File: config.mk
export PLATFORM = asap7
export DESIGN_NAME = core_mem_arbiter
export DESIGN_NICKNAME = d
export VERILOG_FILES = /design/src/rtl/core_mem_arbiter.sv
export SDC_FILE = /design/constraint.sdc
export NUM_CORES = 1
export LEC_CHECK = 0
export BUFFER_PORTS_ARGS = -buffer_cell BUFx2_ASAP7_75t_R
export CAP_MARGIN = 20
export CORE_ASPECT_RATIO = 0.8
export CORE_MARGIN = 1.5
export CORE_UTILIZATION = 35
export CORNER = TC
export CTS_CLUSTER_DIAMETER = 8
export DETAILED_ROUTE_END_ITERATION = 12
export PLACE_DENSITY = 0.68
export SLEW_MARGIN = 10
export SYNTH_ARGS = -nofsm -noshare
export SYNTH_HDL_FRONTEND = slang
export SYNTH_SLANG_ARGS = --single-unit
export TNS_END_PERCENT = 20
File: constraint.sdc
# times in ps, capacitances in fF
create_clock -name clk -period 324 [get_ports clk]
set_input_delay 64.8 -clock clk [delete_from_list [all_inputs] [get_ports clk]]
set_output_delay 64.8 -clock clk [all_outputs]
set_load 1 [all_outputs]
File: src/rtl/core_mem_arbiter.sv
// core_mem_arbiter: shares one downstream memory port between the instruction
// bus and the data bus. Dbus wins contention until a saturating starve counter
// reaches STARVE_LIMIT, at which point ibus is forced through. The granted
// request is latched and held downstream until cbus_data_ok. A mandatory IDLE
// cycle follows every completion so a held upstream request is never reissued.
module core_mem_arbiter #(
  parameter int unsigned ADDR_W       = 64,
  parameter int unsigned DATA_W       = 64,
  parameter int unsigned STARVE_LIMIT = 4
) (
  input  logic                  clk,
  input  logic                  reset,
  // instruction bus
  input  logic                  ireq_valid,
  input  logic [ADDR_W-1:0]     ireq_addr,
  output logic                  iresp_data_ok,
  output logic [DATA_W-1:0]     iresp_data,
  // data bus
  input  logic                  dreq_valid,
  input  logic [ADDR_W-1:0]     dreq_addr,
  input  logic [2:0]            dreq_size,
  input  logic [DATA_W-1:0]     dreq_data,
  input  logic [DATA_W/8-1:0]   dreq_strobe,
  output logic                  dresp_data_ok,
  output logic [DATA_W-1:0]     dresp_data,
  // downstream port
  output logic                  cbus_valid,
  output logic [ADDR_W-1:0]     cbus_addr,
  output logic [2:0]            cbus_size,
  output logic [DATA_W-1:0]     cbus_wdata,
  output logic [DATA_W/8-1:0]   cbus_strobe,
  output logic                  cbus_owner,
  input  logic                  cbus_data_ok,
  input  logic [DATA_W-1:0]     cbus_rdata
);

  localparam int unsigned STRB_W = DATA_W / 8;
  localparam int unsigned CNT_W  = 4;
  localparam logic [CNT_W-1:0] LIMIT    = CNT_W'(STARVE_LIMIT);
  localparam logic [2:0]       MSIZE_4B = 3'd2;

  typedef enum logic [1:0] {
    IDLE   = 2'd0,
    BUSY_I = 2'd1,
    BUSY_D = 2'd2
  } state_t;

  state_t              state_q;
  logic                valid_q;
  logic                owner_q;
  logic [ADDR_W-1:0]   addr_q;
  logic [2:0]          size_q;
  logic [DATA_W-1:0]   wdata_q;
  logic [STRB_W-1:0]   strobe_q;
  logic [CNT_W-1:0]    starve_q;

  logic                grant_d;
  logic                grant_i;
  logic [CNT_W-1:0]    starve_d;

  // Arbitration decision and next starve count for the IDLE sampling cycle
  always_comb begin
    grant_d  = 1'b0;
    grant_i  = 1'b0;
    starve_d = starve_q;
    if (state_q == IDLE) begin
      if (dreq_valid && (!ireq_valid || (starve_q < LIMIT))) begin
        grant_d = 1'b1;
        if (ireq_valid) begin
          starve_d = (starve_q < LIMIT) ? (starve_q + CNT_W'(1)) : LIMIT;
        end
      end else if (ireq_valid) begin
        grant_i  = 1'b1;
        starve_d = '0;
      end
    end
  end

  // Arbiter FSM: grant and latch in IDLE, hold the request until completion
  always_ff @(posedge clk) begin
    if (reset) begin
      state_q  <= IDLE;
      valid_q  <= 1'b0;
      owner_q  <= 1'b0;
      addr_q   <= '0;
      size_q   <= '0;
      wdata_q  <= '0;
      strobe_q <= '0;
      starve_q <= '0;
    end else begin
      unique case (state_q)
        IDLE: begin
          starve_q <= starve_d;
          if (grant_d) begin
            state_q  <= BUSY_D;
            valid_q  <= 1'b1;
            owner_q  <= 1'b1;
            addr_q   <= dreq_addr;
            size_q   <= dreq_size;
            wdata_q  <= dreq_data;
            strobe_q <= dreq_strobe;
          end else if (grant_i) begin
            state_q  <= BUSY_I;
            valid_q  <= 1'b1;
            owner_q  <= 1'b0;
            addr_q   <= ireq_addr;
            size_q   <= MSIZE_4B;
            wdata_q  <= '0;
            strobe_q <= '0;
          end
        end
        BUSY_I, BUSY_D: begin
          if (cbus_data_ok) begin
            state_q <= IDLE;
            valid_q <= 1'b0;
          end
        end
        default: begin
          state_q <= IDLE;
          valid_q <= 1'b0;
        end
      endcase
    end
  end

  // Downstream request is driven only from the latched copy
  assign cbus_valid  = valid_q;
  assign cbus_owner  = owner_q;
  assign cbus_addr   = addr_q;
  assign cbus_size   = size_q;
  assign cbus_wdata  = wdata_q;
  assign cbus_strobe = strobe_q;

  // Completion is routed to the owner in the same cycle; stray completions in IDLE are dropped
  assign iresp_data_ok = (state_q == BUSY_I) && cbus_data_ok;
  assign dresp_data_ok = (state_q == BUSY_D) && cbus_data_ok;
  assign iresp_data    = cbus_rdata;
  assign dresp_data    = cbus_rdata;

endmodule

Yosys cells after proc, flatten, opt, wreduce, memory -nomap -nowiden. Cells that the tools add are included.

Logic and storage cells: 52. Memory bits (read-only): 0. Input port bits: 272. Flip-flop bits (word level): 147. Memories kept: 0. Bits in writable memories: 0. Output and inout port bits: 271. Latch bits: 0.

Div/mod/pow operators: 0. $mul: 0. Shift-type cells: 0. Muxes and demuxes: 27. Add/sub/neg operators: 1. Reductions and logical operators: 11. Bitwise operators: 0. $lt $le $gt $ge: 1. Equality and inequality tests: 4.

Operators with widths (count): two-way mux 64 bit (4); two-way mux 4 bit (4); two-way mux 8 bit (2); two-way mux 1 bit (10); two-way mux 2 bit (3); two-way mux 3 bit (2); AND reduction 2 bit (3); adder 4 x 1 -> 4 bit, second input constant (1); < comparator 4 x 3 -> 1 bit, second input constant (1); one-hot mux 2 bit (2 select lines) (1); logical AND 1 bit (3); != test 3 bit, second input constant (1); == test 2 x 1 -> 1 bit, second input constant (1); == test 2 bit, second input constant (1); logical NOT 2 bit (1); != test 2 bit, second input constant (1); one-hot mux 1 bit (2 select lines) (1); nonzero test 2 bit (1); OR reduction 2 bit (1); logical NOT 1 bit (1); logical OR 1 bit (1).

Depth between registers and ports, before layout. Gate-level depths: netlist of run 1.

Depth after elaboration: 8. Depth in mapped cells: 6. Mapped depth without buffers: 4.

Worst setup path after synthesis of run 1. Ideal clock, no wire load.

Kind: register to register. From: register state_q[0]. To: register addr_q[10] (netlist: cbus_addr[10]). Data required time: 306.0 ps. Cell stages (with the launch flop): 6. Arrival time: 215.3 ps. Clock period less this slack: 233.2 ps. Slack: 90.8 ps. Setup time: 18.0 ps. Path buffers: 2. Cells stage by stage: DFFHQNx1 > AND3x1 > BUFx3 > BUFx3 > AND3x1 > OA21x2.

Cells in the longest elaborated chain, start to end: 4. Elaborated cells between the ends (all ways): 6. Classes of those cells: mux: 3; reduce/logical: 3.

RTL lines: start, declared (line 48) `state_t state_q;`; start signal, assigned (line 82) `state_q <= IDLE;`; start signal, assigned (line 95) `state_q <= BUSY_D;`; start signal, assigned (line 103) `state_q <= BUSY_I;`; logical NOT 2 bit * (line 66, 91); two-way mux 1 bit (line 66) `if (state_q == IDLE) begin`; nonzero test 2 bit (no source line); AND reduction 2 bit (no source line); end signal, assigned (line 98) `addr_q <= dreq_addr;`; end signal, assigned (line 106) `addr_q <= ireq_addr;`; end, declared (line 51) `logic [ADDR_W-1:0] addr_q;`.

Mark *: on every way between the ends. The rest lies on a longest branch, timed or not. A chain may end at the register's enable or synchronous reset.

Worst setup path after layout of run 1.
From: register state_q[0]. To: register addr_q[14] (netlist: cbus_addr[14]).

The elaborated chain is that of the path after synthesis.

==> summary.md, run 1 <==
| Metric | Value |
|---|---|
| Status | finished with violations |
| Violated checks | slew limit, setup timing |
| Post-CTS Setup Repair Bufs | 0 |
| Worst skew pair latency | 86 ps |
| Total track usage | 8.597% |
| Largest net degree at the start of global routing | 141 |
| DRT Pass-1 Iters | 6 |
| Hold path start | dreq_size[1] |
| Leakage | 113.3 nW |
| Largest cells by area after synthesis | DFFHQNx1, AO32x1, BUFx2, OA21x2, AND2x2 |
| CTS tree | built |
| Fraction of layout cells with a size suffix above 1 | 51.32% |
| Hold Path Class | input pin to register |
| CTS root buffer | BUFx4 |
| Post-layout min period | 360.2 ps |
| H-Tree Depth | 4 |
| Critical Path RT | 404 ps |
| Detailed Place HPWL | 2180 µm |
| Slew Viols, Final | 56 |
| Post-DP Area | 117.4 µm² |
| CP Data Arrival Time | 440 ps |
| Post-synth top area share | 41.76% |
| Slew @ Worst Pin | 365.8 ps |
| Maximum VDD drop | 3.113 mV |
| Vias in the first global route | 7655 |
| Warnings from Yosys | 1 |
| CP max FO | 140 |
| Port buffer count | 350 |
| Sequential-to-total area share from yosys stat | 41.76% |
| Startpoint types | register |
| Relative slew slack | -14.31% |
| Total wire length | 3011 µm |
| Cells after Synth | 866 |
| Post-synthesis simple-gate area fraction | 13.47% |
| WL/cell | 2.574 µm |
| GPL Wtd Cong | 0.5662 |
| Worst R2R Start | state_q[0]$_SDFFE_PP0P_ |
| Util after Layout | 43.00% |
| Synthesized-area fraction occupied by adder cells | 0.1287% |
| CTS Sinks | 146 |
| Pre-CTS setup slack | 64.46 ps |
| Max Freq | 2.776 GHz |
| Clock Skew | 7.111 ps |
| Pwr dens | 11930 nW/µm² |
| I/O pins | 543 |
| Worst reg2reg setup slack | -36 ps |
| Fillers | 1419 |
| # DRC | 0 |
| Starting Density | 35.38% |
| Inserted Diodes | 0 |
| Setup crit end kind | register |
| Clock Power Share | 40.1% |
| First-pass GRT wire length | 4385 µm |
| Net count after synthesis | 1138 |
| R2r worst-path depth | 4 |
| M3 WL | 1097 µm |
| Post-route ant nets | 0 |
| XOR/XNOR Fraction of Synth Area | 0% |
| Die width | 22.08 µm |
| Num rows | 56 |
| CTS clk-pin slew, worst paths | 17 ps |
| PostCTS Resize Cnt | 0 |
| Final hold violation count | 0 |
| Core Region | 288.2 µm² |
| Vias | 8554 |
| Wire length on M4 | 618 µm |
| Number of hold buffers added after CTS | 1 |
| GRT overflow | 0 |
| RSZ-0062 raised after global routing | no |
| Gate power share | 19.4% |
| DR iter-0 viols | 301 |
| Post-Layout Inst Area | 123.9 µm² |
| Hold endpoint | cbus_size[1]$_SDFFE_PP0P_ |
| Crit share post-route | 111.2% |
| Hold path cells | 3 |
| Final std cells w/o fill | 1170 |
| Setup CP Type | register to register |
| Fin nets | 1317 |
| Flop pwr share | 40.5% |
| CTS buffer count | 17 |
| Switching Fraction | 26.00% |
| Final setup viols | 67 |
| Area growth from synthesis to layout | 21.56% |
| Max clock buf depth | 2 |
| P_sw | 0.3844 mW |
| Int Pwr | 1.094 mW |
| Largest family of logic cells by synthesized area | compound AO/OA/AOI/OAI gates |
| Post-route setup TNS | -1506 ps |
| Placed insts | 1137 |
| #FFs+latches synth | 146 |
| Mapped Area | 102.0 µm² |
| Post-Syn Area per Cell | 0.1177 µm² |
| DRT M2 WL | 970 µm |
| Compound-gate portion of the synthesized area | 23.51% |
| Die Span Y | 18.27 µm |
| Die ar. | 403.4 µm² |
| Final WS setup | -36.17 ps |
| Vias per cell | 7.311 |
| Total chip power | 1.479 mW |
| Netlist cell types | 22 |
| # Max-Cap Violations | 0 |
| Post-synth top area cell | DFFHQNx1 |
| WHS | 8.599 ps |
| Reg-to-reg endpoint | cbus_addr[14]$_SDFFE_PP0P_ |
-- cell type report --
cell class | count | area, µm² | area share (%)
Multi-Input combinational cell | 370 | 37.84 | 30.53
Inverter | 148 | 6.503 | 5.246
Sequential cell | 146 | 42.57 | 34.35
Timing Repair Buffer | 362 | 27.25 | 21.99
Clock inverter | 9 | 1.312 | 1.059
Tap cell | 112 | 3.266 | 2.635
Clock buffer | 23 | 5.205 | 4.199
-- state kept, by name, indices dropped and copies added (netlist names) --
signal and flops:
state_q 2, cbus_size 3, cbus_wdata 64, cbus_owner 1, cbus_valid 1, starve_q 3
cbus_addr 64, cbus_strobe 8
-- power groups by stage --
stage / combinational [mW] / sequential [mW] / clock, mW
floorplan: 0.221 / 0.616 / 0
global placement: 0.286 / 0.617 / 0
detailed placement: 0.287 / 0.617 / 0
CTS: 0.288 / 0.600 / 0.601
global route: 0.302 / 0.600 / 0.617
finish: 0.287 / 0.599 / 0.592
-- worst max-delay path, cell delays in order, from the launching register on --
cell and delay [ps]:
DFFHQNx1 74, AND2x4 33, BUFx10 32, AO32x1 78
OA21x2 26
-- cell usage in the layout, fill, tap and decap left out, types with 2 or more instances in the layout --
cell type	instances
BUFx2	351
AOI21x1	2
BUFx3	2
BUFx10	21
INVx1	147
AND3x1	70
OR4x1	2
BUFx6f	6
INVx3	3
CKINVDCx5p33	2
NOR2x1	3
INVx5	4
AO32x1	138
BUFx24	3
NAND2x1	3
OA21x2	68
AND2x2	76
DFFHQNx1	146
-- routing by layer --
metal	part of all wire, %	track usage, %	up-vias
M2	32	17.19	4194
M6	2.9	2.511	2
M5	7.9	3.864	139
M3	36	12.97	763
M1	-	-	3185
M7	0	0	-
M4	21	7.867	271
-- cells in the mapped netlist (all sizes together) --
cell type    n
NOR2         3
AOI221       1
AOI211       1
AO32       138
OA21        68
BUF        202
OR4          2
AO21         1
OAI21        1
AND2        77
DFFHQN     146
MAJ          1
NAND2        3
OR2          1
AND3        70
AOI21        2
OA211        1
INV        148
-- how the worst max path moves through the flow --
stage | startpoint | to | slack [ps] | depth (start not counted)
5_1_grt | state_q[0]$_SDFFE_PP0P_ | iresp_data_ok | 11 | 3
3_3_place_gp | ireq_valid | cbus_addr[21]$_SDFFE_PP0P_ | 66 | 6
6_report | state_q[0]$_SDFFE_PP0P_ | cbus_addr[14]$_SDFFE_PP0P_ | -36 | 4
4_1_cts | state_q[0]$_SDFFE_PP0P_ | iresp_data_ok | 20 | 3
3_5_place_dp | ireq_valid | cbus_addr[16]$_SDFFE_PP0P_ | 64 | 6
2_1_floorplan | state_q[0]$_SDFFE_PP0P_ | cbus_addr[10]$_SDFFE_PP0P_ | 91 | 5
-- cell families after synthesis --
kind of cell / Yosys count
buffers and inverters: 350
AOI/OAI and AO/OA: 213
and+or+nand+nor: 156
DFF: 146
adders and majority gates: 1
No activity file was read; power rests on OpenSTA's default activity.
==> inputs of run 2 (changes only) <==
Settings changed: BUFFER_PORTS_ARGS -buffer_cell BUFx2_ASAP7_75t_R to -buffer_cell BUFx3_ASAP7_75t_R, PLACE_DENSITY 0.68 to 0.74.
==> run 2 against run 1 <==
Effect of this change: the run now ends clean; count of clock-buffer cells in the layout increased by 4; sequential power about the same; utilization increased by 1.5 points; global-route usage increased by 0.35 points; setup slack improved by 48 ps; first-iteration DRC count decreased by 11%; final area increased by 3.5%; combinational power increased by 11%; register-to-register slack improved by 48 ps; critical path type unchanged; largest cell class unchanged.
==> summary.md, run 2 (synthesis results as in run 1) <==
| Metric | Value |
|---|---|
| H-Tree Depth | 4 |
| Final setup viols | 0 |
| Max Freq | 3.205 GHz |
| Vias in the first global route | 7768 |
| Worst R2R Start | state_q[0]$_SDFFE_PP0P_ |
| Pre-CTS setup slack | 49.27 ps |
| Hold path cells | 3 |
| Post-route ant nets | 0 |
| Slowest stage delay, CP | 75 ps |
| Status | finished clean |
| Worst reg2reg setup slack | 12 ps |
| Pwr dens | 11280 nW/µm² |
| Placed insts | 1142 |
| Die width | 22.08 µm |
| Most common cell after layout, fill and taps aside | BUFx3 |
| GPL Wtd Cong | 0.5778 |
| First-pass GRT wire length | 4526 µm |
| Setup CP Type | register to register |
| Post-CTS Setup Repair Bufs | 0 |
| Num rows | 56 |
| Final WS setup | 12.00 ps |
| Slew Viols, Final | 0 |
| Leakage | 126.8 nW |
| Starting Density | 35.38% |
| Post-layout min period | 312.0 ps |
| Post-route setup TNS | 0 ps |
| Total wire length | 3110 µm |
| Critical Path RT | 402 ps |
| Register area | 42.57 µm² |
| Hold path start | dreq_size[1] |
| # Max-Cap Violations | 0 |
| Core Region | 288.2 µm² |
| CTS tree | built |
| CP Data Arrival Time | 390 ps |
| Max clock buf depth | 2 |
| CTS buffer count | 17 |
| Vias per cell | 7.402 |
| Maximum VDD drop | 3.743 mV |
| Setup crit end kind | register |
| CTS clk-pin slew, worst paths | 15 ps |
| Critical-path cell list | AND2x4, OAI21x1, BUFx10, AO32x1, OA21x2 |
| Startpoint types | register |
| WL/cell | 2.649 µm |
| PostCTS Resize Cnt | 0 |
| Largest net degree at the start of global routing | 86 |
| Relative slew slack | 45.79% |
| DR iter-0 viols | 267 |
| Vias | 8690 |
| Number of hold buffers added after CTS | 1 |
| Die Span Y | 18.27 µm |
| Final std cells w/o fill | 1174 |
| Detailed Place HPWL | 2318 µm |
| Fillers | 1409 |
| Total track usage | 8.948% |
| Die ar. | 403.4 µm² |
| Critical-path top delay cell | DFFHQNx1 |
| Area growth from synthesis to layout | 25.78% |
| # DRC | 0 |
| Slew @ Worst Pin | 173.5 ps |
| Clock Skew | 5.080 ps |
| Reg-to-reg endpoint | cbus_addr[17]$_SDFFE_PP0P_ |
| DRT Pass-1 Iters | 4 |
| Hold Path Class | input pin to register |
| Multi-input logic area | 37.84 µm² |
| CTS Sinks | 146 |
| Most frequent cells in the layout | BUFx3, INVx1, DFFHQNx1, AO32x1, AND2x2 |
| I/O pins | 543 |
| Inserted Diodes | 0 |
| Final hold violation count | 0 |
| R2r worst-path depth | 5 |
| RSZ-0062 raised after global routing | no |
| CP max FO | 85 |
| CTS root buffer | BUFx4 |
| Worst setup path start | state_q[0]$_SDFFE_PP0P_ |
| Fraction of layout cells with a size suffix above 1 | 51.51% |
| Worst skew pair latency | 84 ps |
| Hold endpoint | cbus_size[1]$_SDFFE_PP0P_ |
| GRT overflow | 0 |
| Port buffer count | 350 |
| Fin nets | 1322 |
| Crit share post-route | 96.30% |
run 2: changes by cell type in the layout (fill, tap and decap cells not counted):
| cell | delta |
|---|---|
| INVx5 | -2 |
| CKINVDCx5p33 | -2 |
| BUFx6f | +3 |
| BUFx10 | -2 |
| BUFx3 | +354 |
| BUFx4f | +4 |
| BUFx2 | -348 |
| INVx3 | -1 |
| BUFx24 | -2 |
run 2: power breakdown:
group / total [mW] / switching (mW) / leakage, nW / internal (mW)
combinational: 0.319 / 0.139 / 86.4 / 0.180
clock: 0.528 / 0.215 / 7.67 / 0.313
sequential: 0.600 / 0.0117 / 32.7 / 0.588
run 2: per-layer routing:
metal	up-vias	track usage [%]	wire, µm
M1	3194	-	-
M2	4300	18.28	1034
M3	790	13.95	1154
M4	264	7.202	582
M5	140	3.883	240
M6	2	2.773	98
M7	-	0	0
run 2: worst max-delay path by stage:
stage                                       endpoint  slack, ps
after floorplan           cbus_addr[10]$_SDFFE_PP0P_         91
after global placement    cbus_addr[19]$_SDFFE_PP0P_         55
after detailed placement  cbus_addr[21]$_SDFFE_PP0P_         49
after CTS                              iresp_data_ok         14
after global routing                   iresp_data_ok          7
final                     cbus_addr[17]$_SDFFE_PP0P_         12
run 2: cell type report:
| cell class | count | share of cell area, % |
|---|---|---|
| Sequential cell | 146 | 33.20 |
| Inverter | 148 | 5.070 |
| Timing Repair Buffer | 367 | 25.52 |
| Clock inverter | 4 | 0.3070 |
| Clock buffer | 27 | 3.854 |
| Multi-Input combinational cell | 370 | 29.50 |
| Tap cell | 112 | 2.547 |
run 2: worst max-delay path: cells and delay by family (launching register included):
| kind | cells | cell delay [ps] |
|---|---|---|
| buffers and inverters | 1 | 35 |
| DFF | 1 | 75 |
| AOI/OAI and AO/OA | 3 | 108 |
| and+or+nand+nor | 1 | 42 |
run 2: stage by stage:
stage	area [µm²]	hold WS (ps)	power [mW]	util (%)
detailed placement	122.8	57.61	0.9361	42.62
global placement	122.8	57.92	0.9351	42.62
global route	128.2	1.566	1.487	44.50
CTS	128.2	0.2662	1.455	44.50
floorplan	102.0	54.72	0.8373	-
finish	128.2	5.215	1.447	44.50
==> inputs of run 3 (changes only) <==
Settings changed: GPL_TIMING_DRIVEN from default to 0.
==> run 3 against run 2 <==
Effect of this change: count of clock-buffer cells in the layout is the same; via count increased by 13%; die area unchanged; final area grew 19%; sequential power about the same; setup slack improved by 14 ps; utilization up 8.5 points; critical endpoint is now iresp_data_ok; largest power group unchanged.
==> summary.md, run 3 (synthesis results as in run 1) <==
| Metric | Value |
|---|---|
| Status | finished clean |
| Slowest stage delay, CP | 75 ps |
| Die ar. | 403.4 µm² |
| Most common cell after layout, fill and taps aside | BUFx3 |
| CTS tree | built |
| GRT overflow | 0 |
| RSZ-0062 raised after global routing | no |
| CP Data Arrival Time | 233 ps |
| Slew Viols, Final | 0 |
| Setup crit end kind | primary output |
| CP max FO | 7 |
| CTS clk-pin slew, worst paths | 19 ps |
| Inserted Diodes | 0 |
| Pwr dens | 10130 nW/µm² |
| Maximum VDD drop | 2.732 mV |
| Crit share post-route | 91.97% |
| Startpoint types | register |
| # DRC | 0 |
| Switching Fraction | 25.23% |
| Post-route ant nets | 0 |
| CTS root buffer | BUFx4 |
| DRT Pass-1 Iters | 4 |
| Util after Layout | 52.97% |
| Area growth from synthesis to layout | 49.74% |
| Fin nets | 1637 |
| Num rows | 56 |
| Final hold violation count | 0 |
| WL/cell | 2.539 µm |
| Largest net degree at the start of global routing | 17 |
| CTS buffer count | 17 |
| Total wire length | 3781 µm |
| Post-route setup TNS | 0 ps |
| Die width | 22.08 µm |
| Critical-path cell list | INVx1, AND3x1, BUFx3 |
| Total chip power | 1.546 mW |
| Post-DP Area | 147.0 µm² |
| Core Region | 288.2 µm² |
| Detailed Place HPWL | 3160 µm |
| WHS | 12.40 ps |
| P_sw | 0.3901 mW |
| Die Span Y | 18.27 µm |
| Leakage | 152.0 nW |
| DR iter-0 viols | 129 |
| Clock Skew | 5.190 ps |
| GPL Wtd Cong | 0.5739 |
| Port buffer count | 478 |
| First-pass GRT wire length | 5499 µm |
| Flop pwr share | 38.8% |
| Int Pwr | 1.156 mW |
| PostCTS Resize Cnt | 0 |
| Critical Path RT | 259 ps |
| Clock Power Share | 34.8% |
| Vias in the first global route | 9279 |
| # Max-Cap Violations | 0 |
| Relative slew slack | 80.27% |
| Worst skew pair latency | 85 ps |
| Setup CP Type | register to primary output |
| Hold Path Class | input pin to register |
| Max Freq | 3.356 GHz |
| Max clock buf depth | 2 |
| Total track usage | 10.94% |
| H-Tree Depth | 4 |
| CTS Sinks | 146 |
| Gate power share | 26.3% |
| Post-layout min period | 298.0 ps |
| Final setup viols | 0 |
| Post-Layout Inst Area | 152.7 µm² |
| I/O pins | 543 |
| Most frequent cells in the layout | BUFx3, BUFx2, INVx1, DFFHQNx1, AO32x1 |
| Starting Density | 35.38% |
| Critical-path top delay cell | DFFHQNx1 |
| Fraction of layout cells with a size suffix above 1 | 62.53% |
| Vias per cell | 6.611 |
| Vias | 9844 |
| Fillers | 1544 |
| Slew @ Worst Pin | 63.15 ps |
-- run 3: changes by cell type in the layout (fill, tap and decap cells not counted) --
cell | previous run | this run
BUFx3 | 356 | 488
BUFx10 | 19 | 20
BUFx6f | 9 | 1
BUFx2 | 3 | 192
INVx5 | 2 | 1
BUFx4f | 5 | 6
INVx1 | 147 | 148
-- run 3: power by group through the flow --
stage / Sequential (mW) / Clock [mW] / Combinational [mW]
after floorplan: 0.616 / 0 / 0.221
after global placement: 0.617 / 0 / 0.406
after detailed placement: 0.617 / 0 / 0.408
after CTS: 0.601 / 0.544 / 0.410
after global routing: 0.601 / 0.562 / 0.427
final: 0.600 / 0.539 / 0.407
-- run 3: routing by layer --
layer / track usage, % / wire (µm)
M2: 20.66 / 1205
M3: 18.46 / 1499
M4: 9.516 / 695
M5: 6.184 / 381
M6: 0 / 0
M7: 0 / 0
-- run 3: cell type report --
class | instances | area (µm²) | area share [%]
Sequential cell | 146 | 42.57 | 27.89
Clock inverter | 4 | 0.3645 | 0.2388
Clock buffer | 27 | 5.118 | 3.352
Timing Repair Buffer | 480 | 41.96 | 27.49
Buffer | 202 | 15.08 | 9.875
Tap cell | 112 | 3.266 | 2.139
Multi-Input combinational cell | 370 | 37.84 | 24.78
Inverter | 148 | 6.474 | 4.240
-- run 3: worst paths after layout --
check | start | slack [ps] | to | cells past startpoint
min | ireq_addr[59] | 12 | cbus_addr[59]$_SDFFE_PP0P_ | 3
min reg2reg | cbus_size[1]$_SDFFE_PP0P_ | 58 | cbus_size[1]$_SDFFE_PP0P_ | 1
max reg2reg | state_q[0]$_SDFFE_PP0P_ | 57 | cbus_addr[21]$_SDFFE_PP0P_ | 5
max | state_q[0]$_SDFFE_PP0P_ | 26 | iresp_data_ok | 3
-- run 3: metrics by stage --
stage | worst slack, ps | instances
6_report | 26.03 | 1489
5_1_grt | 10.71 | 1489
4_1_cts | 20.28 | 1488
3_5_place_dp | 56.47 | 1456
3_3_place_gp | 56.47 | 1456
2_1_floorplan | 90.77 | 866
-- run 3: critical path: cells and delay by family, from the launching register on --
kind | cells | cell delay, ps
DFF | 1 | 75
buffers and inverters | 2 | 45
and+or+nand+nor | 1 | 29
-- run 3: timing repair --
item	in CTS	in global routing
setup buffers	0	0
setup endpoints to repair	0	0
endpoints found under the hold margin	4	1
hold buffers	1	1
